<file path="src/rtl/conv_window_ctrl.sv">
// Raster-scan window controller: counts accepted pixels of an IMG_H x IMG_W frame and
// emits the top-left coordinates of every KERNEL_SIZE window completed on the STRIDE grid.
module conv_window_ctrl #(
  parameter int IMG_W       = 32,
  parameter int IMG_H       = 32,
  parameter int KERNEL_SIZE = 5,
  parameter int STRIDE      = 1,
  parameter int CNT_BW      = 6
) (
  input  logic              clk,
  input  logic              rst,
  input  logic              i_w_en,
  input  logic              i_clear,
  input  logic              i_valid,
  output logic              o_ready,
  output logic              o_valid,
  input  logic              i_ready,
  output logic [CNT_BW-1:0] o_row,
  output logic [CNT_BW-1:0] o_col,
  output logic              o_last,
  output logic              o_frame_done
);

  localparam int PH_BW = (STRIDE > 1) ? $clog2(STRIDE) : 1;

  localparam logic [CNT_BW-1:0] W_MAX  = CNT_BW'(IMG_W - 1);
  localparam logic [CNT_BW-1:0] H_MAX  = CNT_BW'(IMG_H - 1);
  localparam logic [CNT_BW-1:0] K_M1   = CNT_BW'(KERNEL_SIZE - 1);
  localparam logic [PH_BW-1:0]  PH_MAX = PH_BW'(STRIDE - 1);

  logic [CNT_BW-1:0] row_q, row_d, col_q, col_d;
  logic [PH_BW-1:0]  rph_q, rph_d, cph_q, cph_d;
  logic [CNT_BW-1:0] win_row_q, win_row_d, win_col_q, win_col_d;
  logic              valid_q, valid_d, last_q, last_d, done_q, done_d;

  logic              accept, col_wrap, row_wrap, last_px, on_grid;
  logic [CNT_BW-1:0] col_nxt, row_nxt;

  // Stride phase restarts where the first window edge lands, then cycles modulo STRIDE.
  function automatic logic [PH_BW-1:0] step_phase(input logic [CNT_BW-1:0] nxt,
                                                  input logic [PH_BW-1:0]  ph);
    if (nxt == K_M1)   return '0;
    if (ph == PH_MAX)  return '0;
    return ph + PH_BW'(1);
  endfunction

  assign o_ready      = !i_w_en && !i_clear && (!valid_q || i_ready);
  assign o_valid      = valid_q;
  assign o_row        = win_row_q;
  assign o_col        = win_col_q;
  assign o_last       = last_q;
  assign o_frame_done = done_q;

  always_comb begin
    // NOTE: every next-state signal gets its hold value first, so no path can infer a latch.
    row_d     = row_q;
    col_d     = col_q;
    rph_d     = rph_q;
    cph_d     = cph_q;
    win_row_d = win_row_q;
    win_col_d = win_col_q;
    valid_d   = valid_q;
    last_d    = last_q;

    accept   = i_valid && o_ready;
    col_wrap = (col_q == W_MAX);
    row_wrap = (row_q == H_MAX);
    last_px  = col_wrap && row_wrap;
    on_grid  = (row_q >= K_M1) && (col_q >= K_M1) && (rph_q == '0) && (cph_q == '0);
    col_nxt  = col_wrap ? '0 : col_q + CNT_BW'(1);
    row_nxt  = row_wrap ? '0 : row_q + CNT_BW'(1);
    done_d   = accept && last_px;

    if (accept) begin
      col_d = col_nxt;
      cph_d = step_phase(col_nxt, cph_q);
      if (col_wrap) begin
        row_d = row_nxt;
        rph_d = step_phase(row_nxt, rph_q);
      end
    end

    // A completing accept can only happen while the output stage is empty or handing off.
    if (accept && on_grid) begin
      valid_d   = 1'b1;
      win_row_d = row_q - K_M1;
      win_col_d = col_q - K_M1;
      last_d    = last_px;
    end else if (i_ready) begin
      valid_d = 1'b0;
      last_d  = 1'b0;
    end

    if (i_clear) begin
      row_d   = '0;
      col_d   = '0;
      rph_d   = '0;
      cph_d   = '0;
      valid_d = 1'b0;
      last_d  = 1'b0;
      done_d  = 1'b0;
    end
  end

  always_ff @(posedge clk) begin
    // NOTE: state updates use non-blocking assignments so all registers sample the same edge.
    if (rst) begin
      row_q     <= '0;
      col_q     <= '0;
      rph_q     <= '0;
      cph_q     <= '0;
      win_row_q <= '0;
      win_col_q <= '0;
      valid_q   <= 1'b0;
      last_q    <= 1'b0;
      done_q    <= 1'b0;
    end else begin
      row_q     <= row_d;
      col_q     <= col_d;
      rph_q     <= rph_d;
      cph_q     <= cph_d;
      win_row_q <= win_row_d;
      win_col_q <= win_col_d;
      valid_q   <= valid_d;
      last_q    <= last_d;
      done_q    <= done_d;
    end
  end

endmodule

</file>
<file path="config.mk">
export PLATFORM = ihp-sg13g2
export DESIGN_NAME = conv_window_ctrl
export DESIGN_NICKNAME = d
export VERILOG_FILES = /design/src/rtl/conv_window_ctrl.sv
export SDC_FILE = /design/constraint.sdc
export NUM_CORES = 1
export LEC_CHECK = 0
export ABC_CLOCK_PERIOD_IN_PS = 1400
export BUFFER_PORTS_ARGS = -buffer_cell sg13g2_buf_2
export CAP_MARGIN = 15
export CORE_ASPECT_RATIO = 0.9
export CORE_MARGIN = 25
export CORE_UTILIZATION = 56
export DETAILED_ROUTE_END_ITERATION = 12
export HOLD_SLACK_MARGIN = 0.06
export PLACE_DENSITY = 0.88
export SYNTH_ARGS = -nofsm -noshare
export SYNTH_HDL_FRONTEND = slang
export SYNTH_SLANG_ARGS = --single-unit
</file>
<file path="constraint.sdc">
create_clock -name clk -period 1.4 [get_ports clk]
set_input_delay 0.21 -clock clk [delete_from_list [all_inputs] [get_ports clk]]
set_output_delay 0.21 -clock clk [all_outputs]
set_load 0.02 [all_outputs]
</file>
# == Word level (Yosys, flattened, before mapping) ==
# Index checks and enable logic that the tools add are counted.
# W data, S select, Z words.
# word_totals
regBits,29
output_inout_bits,16
word_cells,64
# classes
add_sub_neg,6
magnitude_cmp,2
n_eq_ne,4
muxes,25
n_bitwise,2
reduce_logical,16
# op_table
op,n
$mux W1,23
$add A6 B1 Y6 const B,2
$eq A6 B3 Y1 const B,2
$eq A6 B5 Y1 const B,2
$ge A6 B3 Y1 const B,2
$mux W6,2
$sub A6 B3 Y6 const B,2
$logic_and A1 B1 Y1,9
$logic_not A1 Y1,3
$add A1 B1 Y1 const B,2
$not A1 Y1,2
$reduce_and A2 Y1,1
$reduce_bool A2 Y1,1
$reduce_or A2 Y1,1
$logic_or A1 B1 Y1,1

# == Longest topological paths before layout ==
# Gate-level depths: netlist (run 1).
# depth
depth_word,11
mapped_depth,6
mapped_depth_nobuf,4

# == Least setup slack after synthesis (run 1) ==
# Ideal clock, no wire load.
# synth_timing
path_type,register to register
start,register col_q[2]
end,register row_q[4]
setup_time_ps,122
arrival_time_ps,946
required_time_ps,1278
slack_ps,333
stages_incl_launch_ff,5
n_path_buf,0
cell_sequence,dfrbpq_1 nand4_1 nand3b_1 nor4_1 mux2_1
# synth_via
elab_chain_len,2
# synth_rtl
element,line_no,source
"start, declared",31,"logic [CNT_BW-1:0] row_q, row_d, col_q, col_d;"
"start signal, assigned",119,col_q <= col_d;
$eq A6 B5 Y1,66,col_wrap = (col_q == W_MAX);
$reduce_and A2 Y1 (no line),-,
"end signal, assigned",118,row_q <= row_d;
"end, declared",31,
# Every way passes these cells.
# A chain may end at the register's enable or synchronous reset.

# == Worst setup path in the final report (run 1) ==
# Ends and elaborated chain as after synthesis.

==> results of run 1 <==
critical path: stages, from the launching register on:
cell and delay (ps):
dfrbpq_1 270, nand4_1 160, nand3b_1 250, nor4_1 260, mux2_1 200
through the flow:
stage	hold WS, ps	total power, mW	setup WS [ps]
after global routing	190	1.41	54.6
after CTS	183	1.37	96.8
final	190	1.36	133
after global placement	294	1.09	242
after floorplan	266	1.08	333
after detailed placement	292	1.09	110
power by group through the flow:
stage	clock (mW)	sequential [mW]	combinational [mW]
after floorplan	0	1.06	0.0220
after CTS	0.301	1.04	0.0320
after global routing	0.330	1.04	0.0383
final	0.287	1.04	0.0338
after global placement	0	1.06	0.0314
after detailed placement	0	1.06	0.0320
layer usage:
layer | vias up | wire, um
Metal5 | - | 0
Metal1 | 628 | -
Metal2 | 514 | 2480
Metal3 | 39 | 1740
Metal4 | 0 | 200
state kept, by name, indices dropped and copies added (netlist names):
| signal | count |
|---|---|
| row_q | 6 |
| o_col | 6 |
| o_last | 1 |
| o_valid | 1 |
| o_row | 6 |
| col_q | 6 |
| o_frame_done | 1 |
path summary, 6_finish.rpt:
kind / slack (ps) / start / cells after the start / to
setup / recovery: 130 / col_q[2] / 4 / row_q[4]
hold / removal: 190 / rst / 2 / o_col[1]
setup reg to reg: 130 / col_q[2] / 4 / row_q[4]
hold reg to reg: 300 / o_row[4] / 2 / o_row[4]
cell usage in the layout, fill, tap and decap left out, types with 3 or more instances in the layout:
master and count:
a21oi_1 16, and2_1 3, buf_1 9, buf_2 22
buf_4 5, dfrbpq_1 27, inv_1 9, mux2_1 3
nand2_1 4, nand3_1 9, nand3b_1 3, nand4_1 5
nor2_1 12, nor2b_1 3, nor3_1 6, nor4_1 3
o21ai_1 16, or3_1 4, or4_1 3, tiehi 27
xnor2_1 6
area by class of cell:
| type | count | area [um^2] | area share (%) |
|---|---|---|---|
| Sequential cell | 27 | 1320 | 44.5 |
| Multi-Input combinational cell | 104 | 1070 | 35.9 |
| Timing Repair Buffer | 31 | 265 | 8.92 |
| Tie cell | 27 | 196 | 6.60 |
| Clock buffer | 5 | 72.6 | 2.44 |
| Inverter | 8 | 43.5 | 1.47 |
| Clock inverter | 1 | 5.44 | 0.183 |
timing repair:
item	4_1_cts	5_1_grt
hold buffers	0	0
setup buffers	0	3
gates resized for setup	0	0
setup endpoints to repair	0	1
cells by family (layout without fill, tap and decap cells):
group	Yosys count	count (layout)	synth area share, %
muxes	3	3	2.17
AOI/OAI and AO/OA	33	33	12.2
and+or+nand+nor	61	61	24.1
DFF	27	27	52.8
xor gates and xnor gates	7	7	4.06
other	1	27	0.290
buffers and inverters	16	45	4.35
==> flow_summary.rst, run 1 <==
.. list-table::
   :header-rows: 1

   * - Metric
     - Value
   * - Syn-to-layout area delta
     - 18.6%
   * - I/O Buffers
     - 21
   * - DP HPWL
     - 3590 um
   * - Area of the die
     - 0.0137 mm^2
   * - Layout Cells excl Fill
     - 203
   * - Avg Inst Size Synth
     - 16.9 um^2
   * - Pint
     - 1.18 mW
   * - Skew-Pair Late Insertion Delay
     - 190 ps
   * - TritonCTS Buffers
     - 5
   * - Initial detailed-routing violation count
     - 97
   * - Max cap viols
     - 0
   * - Static power due to leakage
     - 89.9 nW
   * - CTS H-tree lvls
     - 2
   * - First-pass GRT wire length
     - 6930 um
   * - Switching share of total power
     - 13.1%
   * - Final period utilization
     - 90.5%
   * - Number of core rows
     - 16
   * - Share of total power in the clock network
     - 21.1%
   * - I/O pin count
     - 22
   * - Largest voltage drop on the vdd net
     - 8170 uV
   * - Sequential fraction of the synthesis area
     - 52.8%
   * - Share of power burned in registers
     - 76.4%
   * - Most frequent cells after synthesis
     - dfrbpq_1, a21oi_1, o21ai_1
   * - DR vias/cell
     - 5.82
   * - Yosys top cell area share
     - 52.8%
   * - Data required time of the worst path
     - 1480 ps
   * - All-layer global routing usage
     - 4.63%
   * - RSZ-0062 raised after global routing
     - no
   * - GRT Metal3 Usage
     - 6.60%
   * - Fin Setup TNS
     - 0 ps
   * - Worst setup EP type
     - register
   * - Clk sink count
     - 27
   * - Net load switching power
     - 0.178 mW
   * - Critical path launch point type
     - register
   * - Leading cell types by total area after synthesis
     - dfrbpq_1, a21oi_1, o21ai_1
   * - Unique masters post-synth
     - 28
   * - Clock slew seen by the registers of the worst setup and hold paths
     - 50 ps
   * - Clock Path Buffers
     - 2
   * - WS Path Type
     - register to register
   * - Most Crowded Layer GR
     - Metal2
   * - Vias in the first global route
     - 1128
   * - Floorplan die height
     - 113 um
   * - Pins over their fanout limit
     - 0
   * - Antenna violations before repair
     - 0
   * - Antenna diodes
     - 0
   * - Worst hold path type
     - input port to register
   * - Post-layout net count
     - 210
   * - Total setup violations reported at the end of the flow
     - 0
   * - Wire length per cell after detailed routing
     - 21.8 um
   * - Count of mapped cells out of synthesis
     - 148
   * - Total Wirelength
     - 4420 um
   * - Antenna Nets Post-Route
     - 0
   * - Min Tclk post-route
     - 1270 ps
   * - Residual DRC count
     - 0
   * - Cell accounting for the most synthesized area
     - dfrbpq_1
   * - Post-synth top flop
     - dfrbpq_1
   * - Global-route Metal4 utilization
     - 0.105%
   * - Number of tap instances
     - 0
   * - Total power divided by cell area
     - 458 mW/mm^2
   * - Post-place instance area
     - 0.00287 mm^2
   * - Worst-Margin Slew
     - 297 ps
   * - Synthesized flop and latch total
     - 27
   * - Placer's final routability congestion estimate
     - 0.506
   * - Combinational share of power
     - 2.5%
   * - Ratio of cells with drive above 1 in the final layout
     - 15.3%
   * - Number of endpoints with negative hold slack in the final report
     - 0
   * - Final-report max-slew violation count
     - 0
   * - Pre-Repair DR Iteration Count
     - 4
   * - Die X
     - 120 um
   * - Starting density of the core
     - 59.5%
   * - Dpl cells
     - 194
   * - Maximum number of pins on one net before global-route repair
     - 9
   * - Clock Skew
     - 4.08 ps
   * - Fin util
     - 70.6%
   * - Maximum clock frequency
     - 789 MHz
   * - Headroom to the max-slew limit
     - 88.2%
   * - Total congestion overflow after global routing
     - 0
   * - Total standard cell area after synthesis
     - 0.00250 mm^2
   * - Run status
     - complete, no violations
   * - TritonCTS clock tree
     - done
   * - Worst endpoint data arrival time
     - 1350 ps
   * - Filler Cells Inserted
     - 203
   * - YS warnings
     - 1
   * - CTS root buf
     - buf_4
   * - Final cell area excluding filler cells
     - 0.00297 mm^2
   * - Area of the core region
     - 0.00421 mm^2
   * - Critical path fanouts, max
     - 7
   * - Most used standard cell by instance count after synthesis
     - dfrbpq_1
   * - Via Count
     - 1181
   * - Metal2 track demand over resource
     - 12.6%
No activity file was read; power rests on OpenSTA's default activity.
==> inputs of run 2 (changes only) <==
RECOVER_POWER = 100   (was not set)
==> run 2 against run 1 <==
Net effect:
- sequential cell count unchanged
- combinational power about the same
- register-to-register slack worse by 30 ps
- first-iteration DRC count down 19%
- sequential share of layout area up 0.63 points
- critical endpoint unchanged
==> flow_summary.rst, run 2 (same netlist as run 1, synthesis figures left out) <==
.. list-table::
   :header-rows: 1

   * - Metric
     - Value
   * - Number of instances on the worst hold path
     - 2
   * - Clock Skew
     - 4.33 ps
   * - Worst-case setup slack after placement
     - 110 ps
   * - Area of the die
     - 0.0137 mm^2
   * - Number of core rows
     - 16
   * - Maximum clock frequency
     - 771 MHz
   * - DR vias/cell
     - 5.85
   * - Residual DRC count
     - 0
   * - Clk sink count
     - 27
   * - Resized cells post-CTS
     - 0
   * - Slowest library cell on the worst path
     - nor4_1
   * - Combinational share of power
     - 2.5%
   * - Worst hold path type
     - input port to register
   * - Share of power burned in registers
     - 76.3%
   * - First-pass GRT wire length
     - 6930 um
   * - RSZ-0062 raised after global routing
     - no
   * - Filler Cells Inserted
     - 217
   * - Static power due to leakage
     - 89.1 nW
   * - I/O Buffers
     - 21
   * - Starting density of the core
     - 59.5%
   * - Share of total power in the clock network
     - 21.2%
   * - Number of endpoints with negative hold slack in the final report
     - 0
   * - Pre-Repair DR Iteration Count
     - 4
   * - Die X
     - 120 um
   * - Worst endpoint data arrival time
     - 1380 ps
   * - DP HPWL
     - 3590 um
   * - Antenna Nets Post-Route
     - 0
   * - Pint
     - 1.18 mW
   * - Worst-Margin Slew
     - 290 ps
   * - Leading cell types in the layout, fill and taps excluded
     - dfrbpq_1, tiehi, buf_1
   * - Net load switching power
     - 0.180 mW
   * - Longest individual stage delay on the worst path
     - 280 ps
   * - Number of tap instances
     - 0
   * - Depth of the critical timing path with buffers and inverters included
     - 4
   * - Worst setup EP type
     - register
   * - Vias in the first global route
     - 1128
   * - Critical path launch point type
     - register
   * - Min Tclk post-route
     - 1300 ps
   * - Max cap viols
     - 0
   * - Cells along the critical path
     - nand4_1 -> nand3b_1 -> nor4_1 -> mux2_1
   * - WS Path Type
     - register to register
   * - Antenna violations before repair
     - 0
   * - Via Count
     - 1187
   * - Dpl cells
     - 194
   * - Initial detailed-routing violation count
     - 79
   * - I/O pin count
     - 22
   * - Antenna diodes
     - 0
   * - Pins over their fanout limit
     - 0
   * - Number of cells on the worst reg-to-reg path
     - 4
   * - Total setup violations reported at the end of the flow
     - 0
   * - Syn-to-layout area delta
     - 17.0%
   * - Floorplan die height
     - 113 um
   * - Wire length per cell after detailed routing
     - 21.9 um
   * - Cell family with most CP delay
     - simple AND/OR/NAND/NOR gates
   * - Fin Setup TNS
     - 0 ps
   * - Data required time of the worst path
     - 1480 ps
   * - Ratio of cells with drive above 1 in the final layout
     - 5.91%
   * - Total power divided by cell area
     - 465 mW/mm^2
   * - Final period utilization
     - 92.7%
   * - CTS H-tree lvls
     - 2
   * - Placer's final routability congestion estimate
     - 0.506
   * - Final-report max-slew violation count
     - 0
   * - All-layer global routing usage
     - 4.63%
   * - Post-layout net count
     - 210
   * - Critical path fanouts, max
     - 7
   * - Layout Cells excl Fill
     - 203
   * - Total congestion overflow after global routing
     - 0
   * - TritonCTS Buffers
     - 5
   * - CTS root buf
     - buf_4
   * - Total Wirelength
     - 4440 um
   * - Switching share of total power
     - 13.2%
   * - TritonCTS clock tree
     - done
   * - Area of the core region
     - 0.00421 mm^2
   * - Clock Path Buffers
     - 2
   * - Maximum number of pins on one net before global-route repair
     - 9
   * - Largest voltage drop on the vdd net
     - 8170 uV
   * - Skew-Pair Late Insertion Delay
     - 190 ps
   * - Run status
     - complete, no violations
   * - Fin util
     - 69.6%
   * - Clock slew seen by the registers of the worst setup and hold paths
     - 50 ps
   * - Headroom to the max-slew limit
     - 88.4%
   * - Smallest setup slack after layout
     - 103 ps
   * - Count of buffer and inverter cells on the critical path
     - 0
run 2: final timing paths:
path / to / from / slack (ps)
max reg2reg: row_q[4] / col_q[2] / 100
max: row_q[4] / col_q[2] / 100
min reg2reg: o_row[4] / o_row[4] / 300
min: o_col[1] / rst / 200
run 2: cell type report:
type | count | area, um^2 | area share (%)
repair buffers | 31 | 234 | 7.99
multi-input cells | 104 | 1050 | 36.0
flip-flops and latches | 27 | 1320 | 45.2
clock inverters | 1 | 5.44 | 0.186
inverters | 8 | 43.5 | 1.49
clock buffers | 5 | 72.6 | 2.48
tie cells | 27 | 196 | 6.69
run 2: per-stage QoR:
stage | hold WS (ps) | instance area (um^2) | power [mW]
after floorplan | 266 | 2690 | 1.08
after global placement | 294 | 2870 | 1.09
after detailed placement | 292 | 2870 | 1.09
after CTS | 183 | 2950 | 1.37
after global routing | 190 | 2930 | 1.41
final | 195 | 2930 | 1.36
run 2: power groups by stage:
stage                     clock [mW]  combinational, mW  sequential [mW]
after floorplan                    0             0.0220             1.06
after global placement             0             0.0314             1.06
after detailed placement           0             0.0320             1.06
after CTS                      0.301             0.0320             1.04
after global routing           0.330             0.0380             1.04
final                          0.289             0.0335             1.04
run 2: metal layers:
layer | routed length (um) | vias up | track usage [%]
Metal1 | - | 625 | -
Metal2 | 2490 | 515 | 12.6
Metal3 | 1730 | 45 | 6.60
Metal4 | 197 | 2 | 0.105
Metal5 | 15 | - | 0
run 2: timing repair:
| action | CTS | global route |
|---|---|---|
| setup endpoints to repair | 0 | 1 |
| hold buffers | 0 | 0 |
| setup buffers | 0 | 3 |
==> inputs of run 3 (changes only) <==
REMOVE_ABC_BUFFERS = 1   (was not set)
==> run 3 against run 2 <==
Net effect:
- critical path depth did not move
- worst hold slack improved by 15 ps
- power fell by 0.57%
- combinational power rose by 1%
==> flow_summary.rst, run 3 (same netlist as run 1, synthesis figures left out) <==
.. list-table::
   :header-rows: 1

   * - Metric
     - Value
   * - TritonCTS Buffers
     - 5
   * - Max cap viols
     - 0
   * - Min Tclk post-route
     - 1250 ps
   * - Headroom to the max-slew limit
     - 88.8%
   * - Area of the die
     - 0.0137 mm^2
   * - Static power due to leakage
     - 90.3 nW
   * - Antenna diodes
     - 0
   * - Total Wirelength
     - 4390 um
   * - Final-report max-slew violation count
     - 0
   * - Final cell area excluding filler cells
     - 0.00291 mm^2
   * - Reg-to-Reg End
     - row_q[4]
   * - Clock Path Buffers
     - 2
   * - Vias in the first global route
     - 1157
   * - Worst-Margin Slew
     - 281 ps
   * - Pins over their fanout limit
     - 0
   * - Total power divided by cell area
     - 466 mW/mm^2
   * - Placer's final routability congestion estimate
     - 0.496
   * - Resized cells post-CTS
     - 0
   * - Critical path launch point type
     - register
   * - Filler Cells Inserted
     - 216
   * - CTS H-tree lvls
     - 2
   * - Total congestion overflow after global routing
     - 0
   * - Hold Slack
     - 210 ps
   * - Area of the core region
     - 0.00421 mm^2
   * - Final period utilization
     - 89.0%
   * - Worst endpoint data arrival time
     - 1320 ps
   * - Number of tap instances
     - 0
   * - Layout Cells excl Fill
     - 199
   * - Number of core rows
     - 16
   * - Starting density of the core
     - 59.5%
   * - I/O Buffers
     - 21
   * - Sequential cell area
     - 0.00132 mm^2
   * - Combined area of the multi-input logic cells
     - 0.00106 mm^2
   * - Initial detailed-routing violation count
     - 126
   * - Post-layout net count
     - 206
   * - Residual DRC count
     - 0
   * - Start of the worst register-to-register path
     - col_q[2]
   * - Pre-Repair DR Iteration Count
     - 4
   * - Maximum number of pins on one net before global-route repair
     - 9
   * - Critical path fanouts, max
     - 7
   * - Die X
     - 120 um
   * - Dpl cells
     - 193
   * - Worst setup EP type
     - register
   * - First-pass GRT wire length
     - 7100 um
   * - Worst min-delay path startpoint
     - rst
   * - Clk sink count
     - 27
   * - Number of endpoints with negative hold slack in the final report
     - 0
   * - Number of cells on the worst reg-to-reg path
     - 4
   * - Clock Skew
     - 3.95 ps
   * - Syn-to-layout area delta
     - 16.1%
   * - Fin Setup TNS
     - 0 ps
   * - Antenna violations before repair
     - 0
   * - Maximum clock frequency
     - 803 MHz
   * - Post-place instance area
     - 0.00286 mm^2
   * - RSZ-0062 raised after global routing
     - no
   * - DP HPWL
     - 3560 um
   * - Hold-fix buffers at CTS
     - 0
   * - Run status
     - complete, no violations
   * - Wire length per cell after detailed routing
     - 22.1 um
   * - Data required time of the worst path
     - 1480 ps
   * - Ratio of cells with drive above 1 in the final layout
     - 6.53%
   * - Worst hold path type
     - input port to register
   * - I/O pin count
     - 22
   * - Overall power consumption
     - 1.36 mW
   * - Clock slew seen by the registers of the worst setup and hold paths
     - 50 ps
   * - Floorplan die height
     - 113 um
   * - TritonCTS clock tree
     - done
   * - Largest voltage drop on the vdd net
     - 7100 uV
   * - Worst-case register-to-register setup slack
     - 150 ps
   * - Fin util
     - 69.1%
   * - Via Count
     - 1157
   * - WS Path Type
     - register to register
   * - Total setup violations reported at the end of the flow
     - 0
   * - Smallest setup slack after layout
     - 155 ps
   * - Sink of the worst hold path
     - o_col[0]
   * - Leading cell types in the layout, fill and taps excluded
     - dfrbpq_1, tiehi, buf_1
   * - DR vias/cell
     - 5.81
   * - Antenna Nets Post-Route
     - 0
   * - CTS root buf
     - buf_4
   * - All-layer global routing usage
     - 4.76%
   * - Worst-case setup slack after placement
     - 173 ps
   * - # Post-CTS Setup Buffers
     - 0
   * - Skew-Pair Late Insertion Delay
     - 190 ps
   * - Number of instances on the worst hold path
     - 2
==> run 3: cell count changes in the layout (fill, tap and decap cells not counted), sizes merged <==
cell / delta
buf: -4
==> run 3: critical path, stage by stage, from the launching register on <==
cell and delay (ps):
dfrbpq_1 270, nand4_1 160, nand3b_1 250, nor4_1 250, mux2_1 200
==> run 3: area by class of cell <==
cell class	count	share of cell area, %
tie	27	6.74
multi-input combinational	104	36.5
clock inverter	1	0.187
sequential	27	45.5
inverter	8	1.50
timing repair buffer	27	7.05
clock buffer	5	2.50
==> run 3: worst max path at each step <==
| stage | from | endpoint |
|---|---|---|
| after detailed placement | i_valid | row_q[4] |
| after global routing | col_q[2] | row_q[4] |
| final | col_q[2] | row_q[4] |
| after floorplan | col_q[2] | row_q[4] |
| after CTS | col_q[2] | row_q[4] |
| after global placement | i_valid | row_q[3] |
==> run 3: metal layers <==
layer   wire length [um]  track usage [%]  up-vias
Metal3              1780             6.76       37
Metal1                 -                -      619
Metal2              2440             13.1      501
Metal5                 0                0        -
Metal4               162                0        0
==> run 3: power by group <==
group	total (mW)	internal (mW)	switching, mW
combinational	0.0340	0.00849	0.0255
clock	0.280	0.134	0.146
sequential	1.04	1.04	0.000617
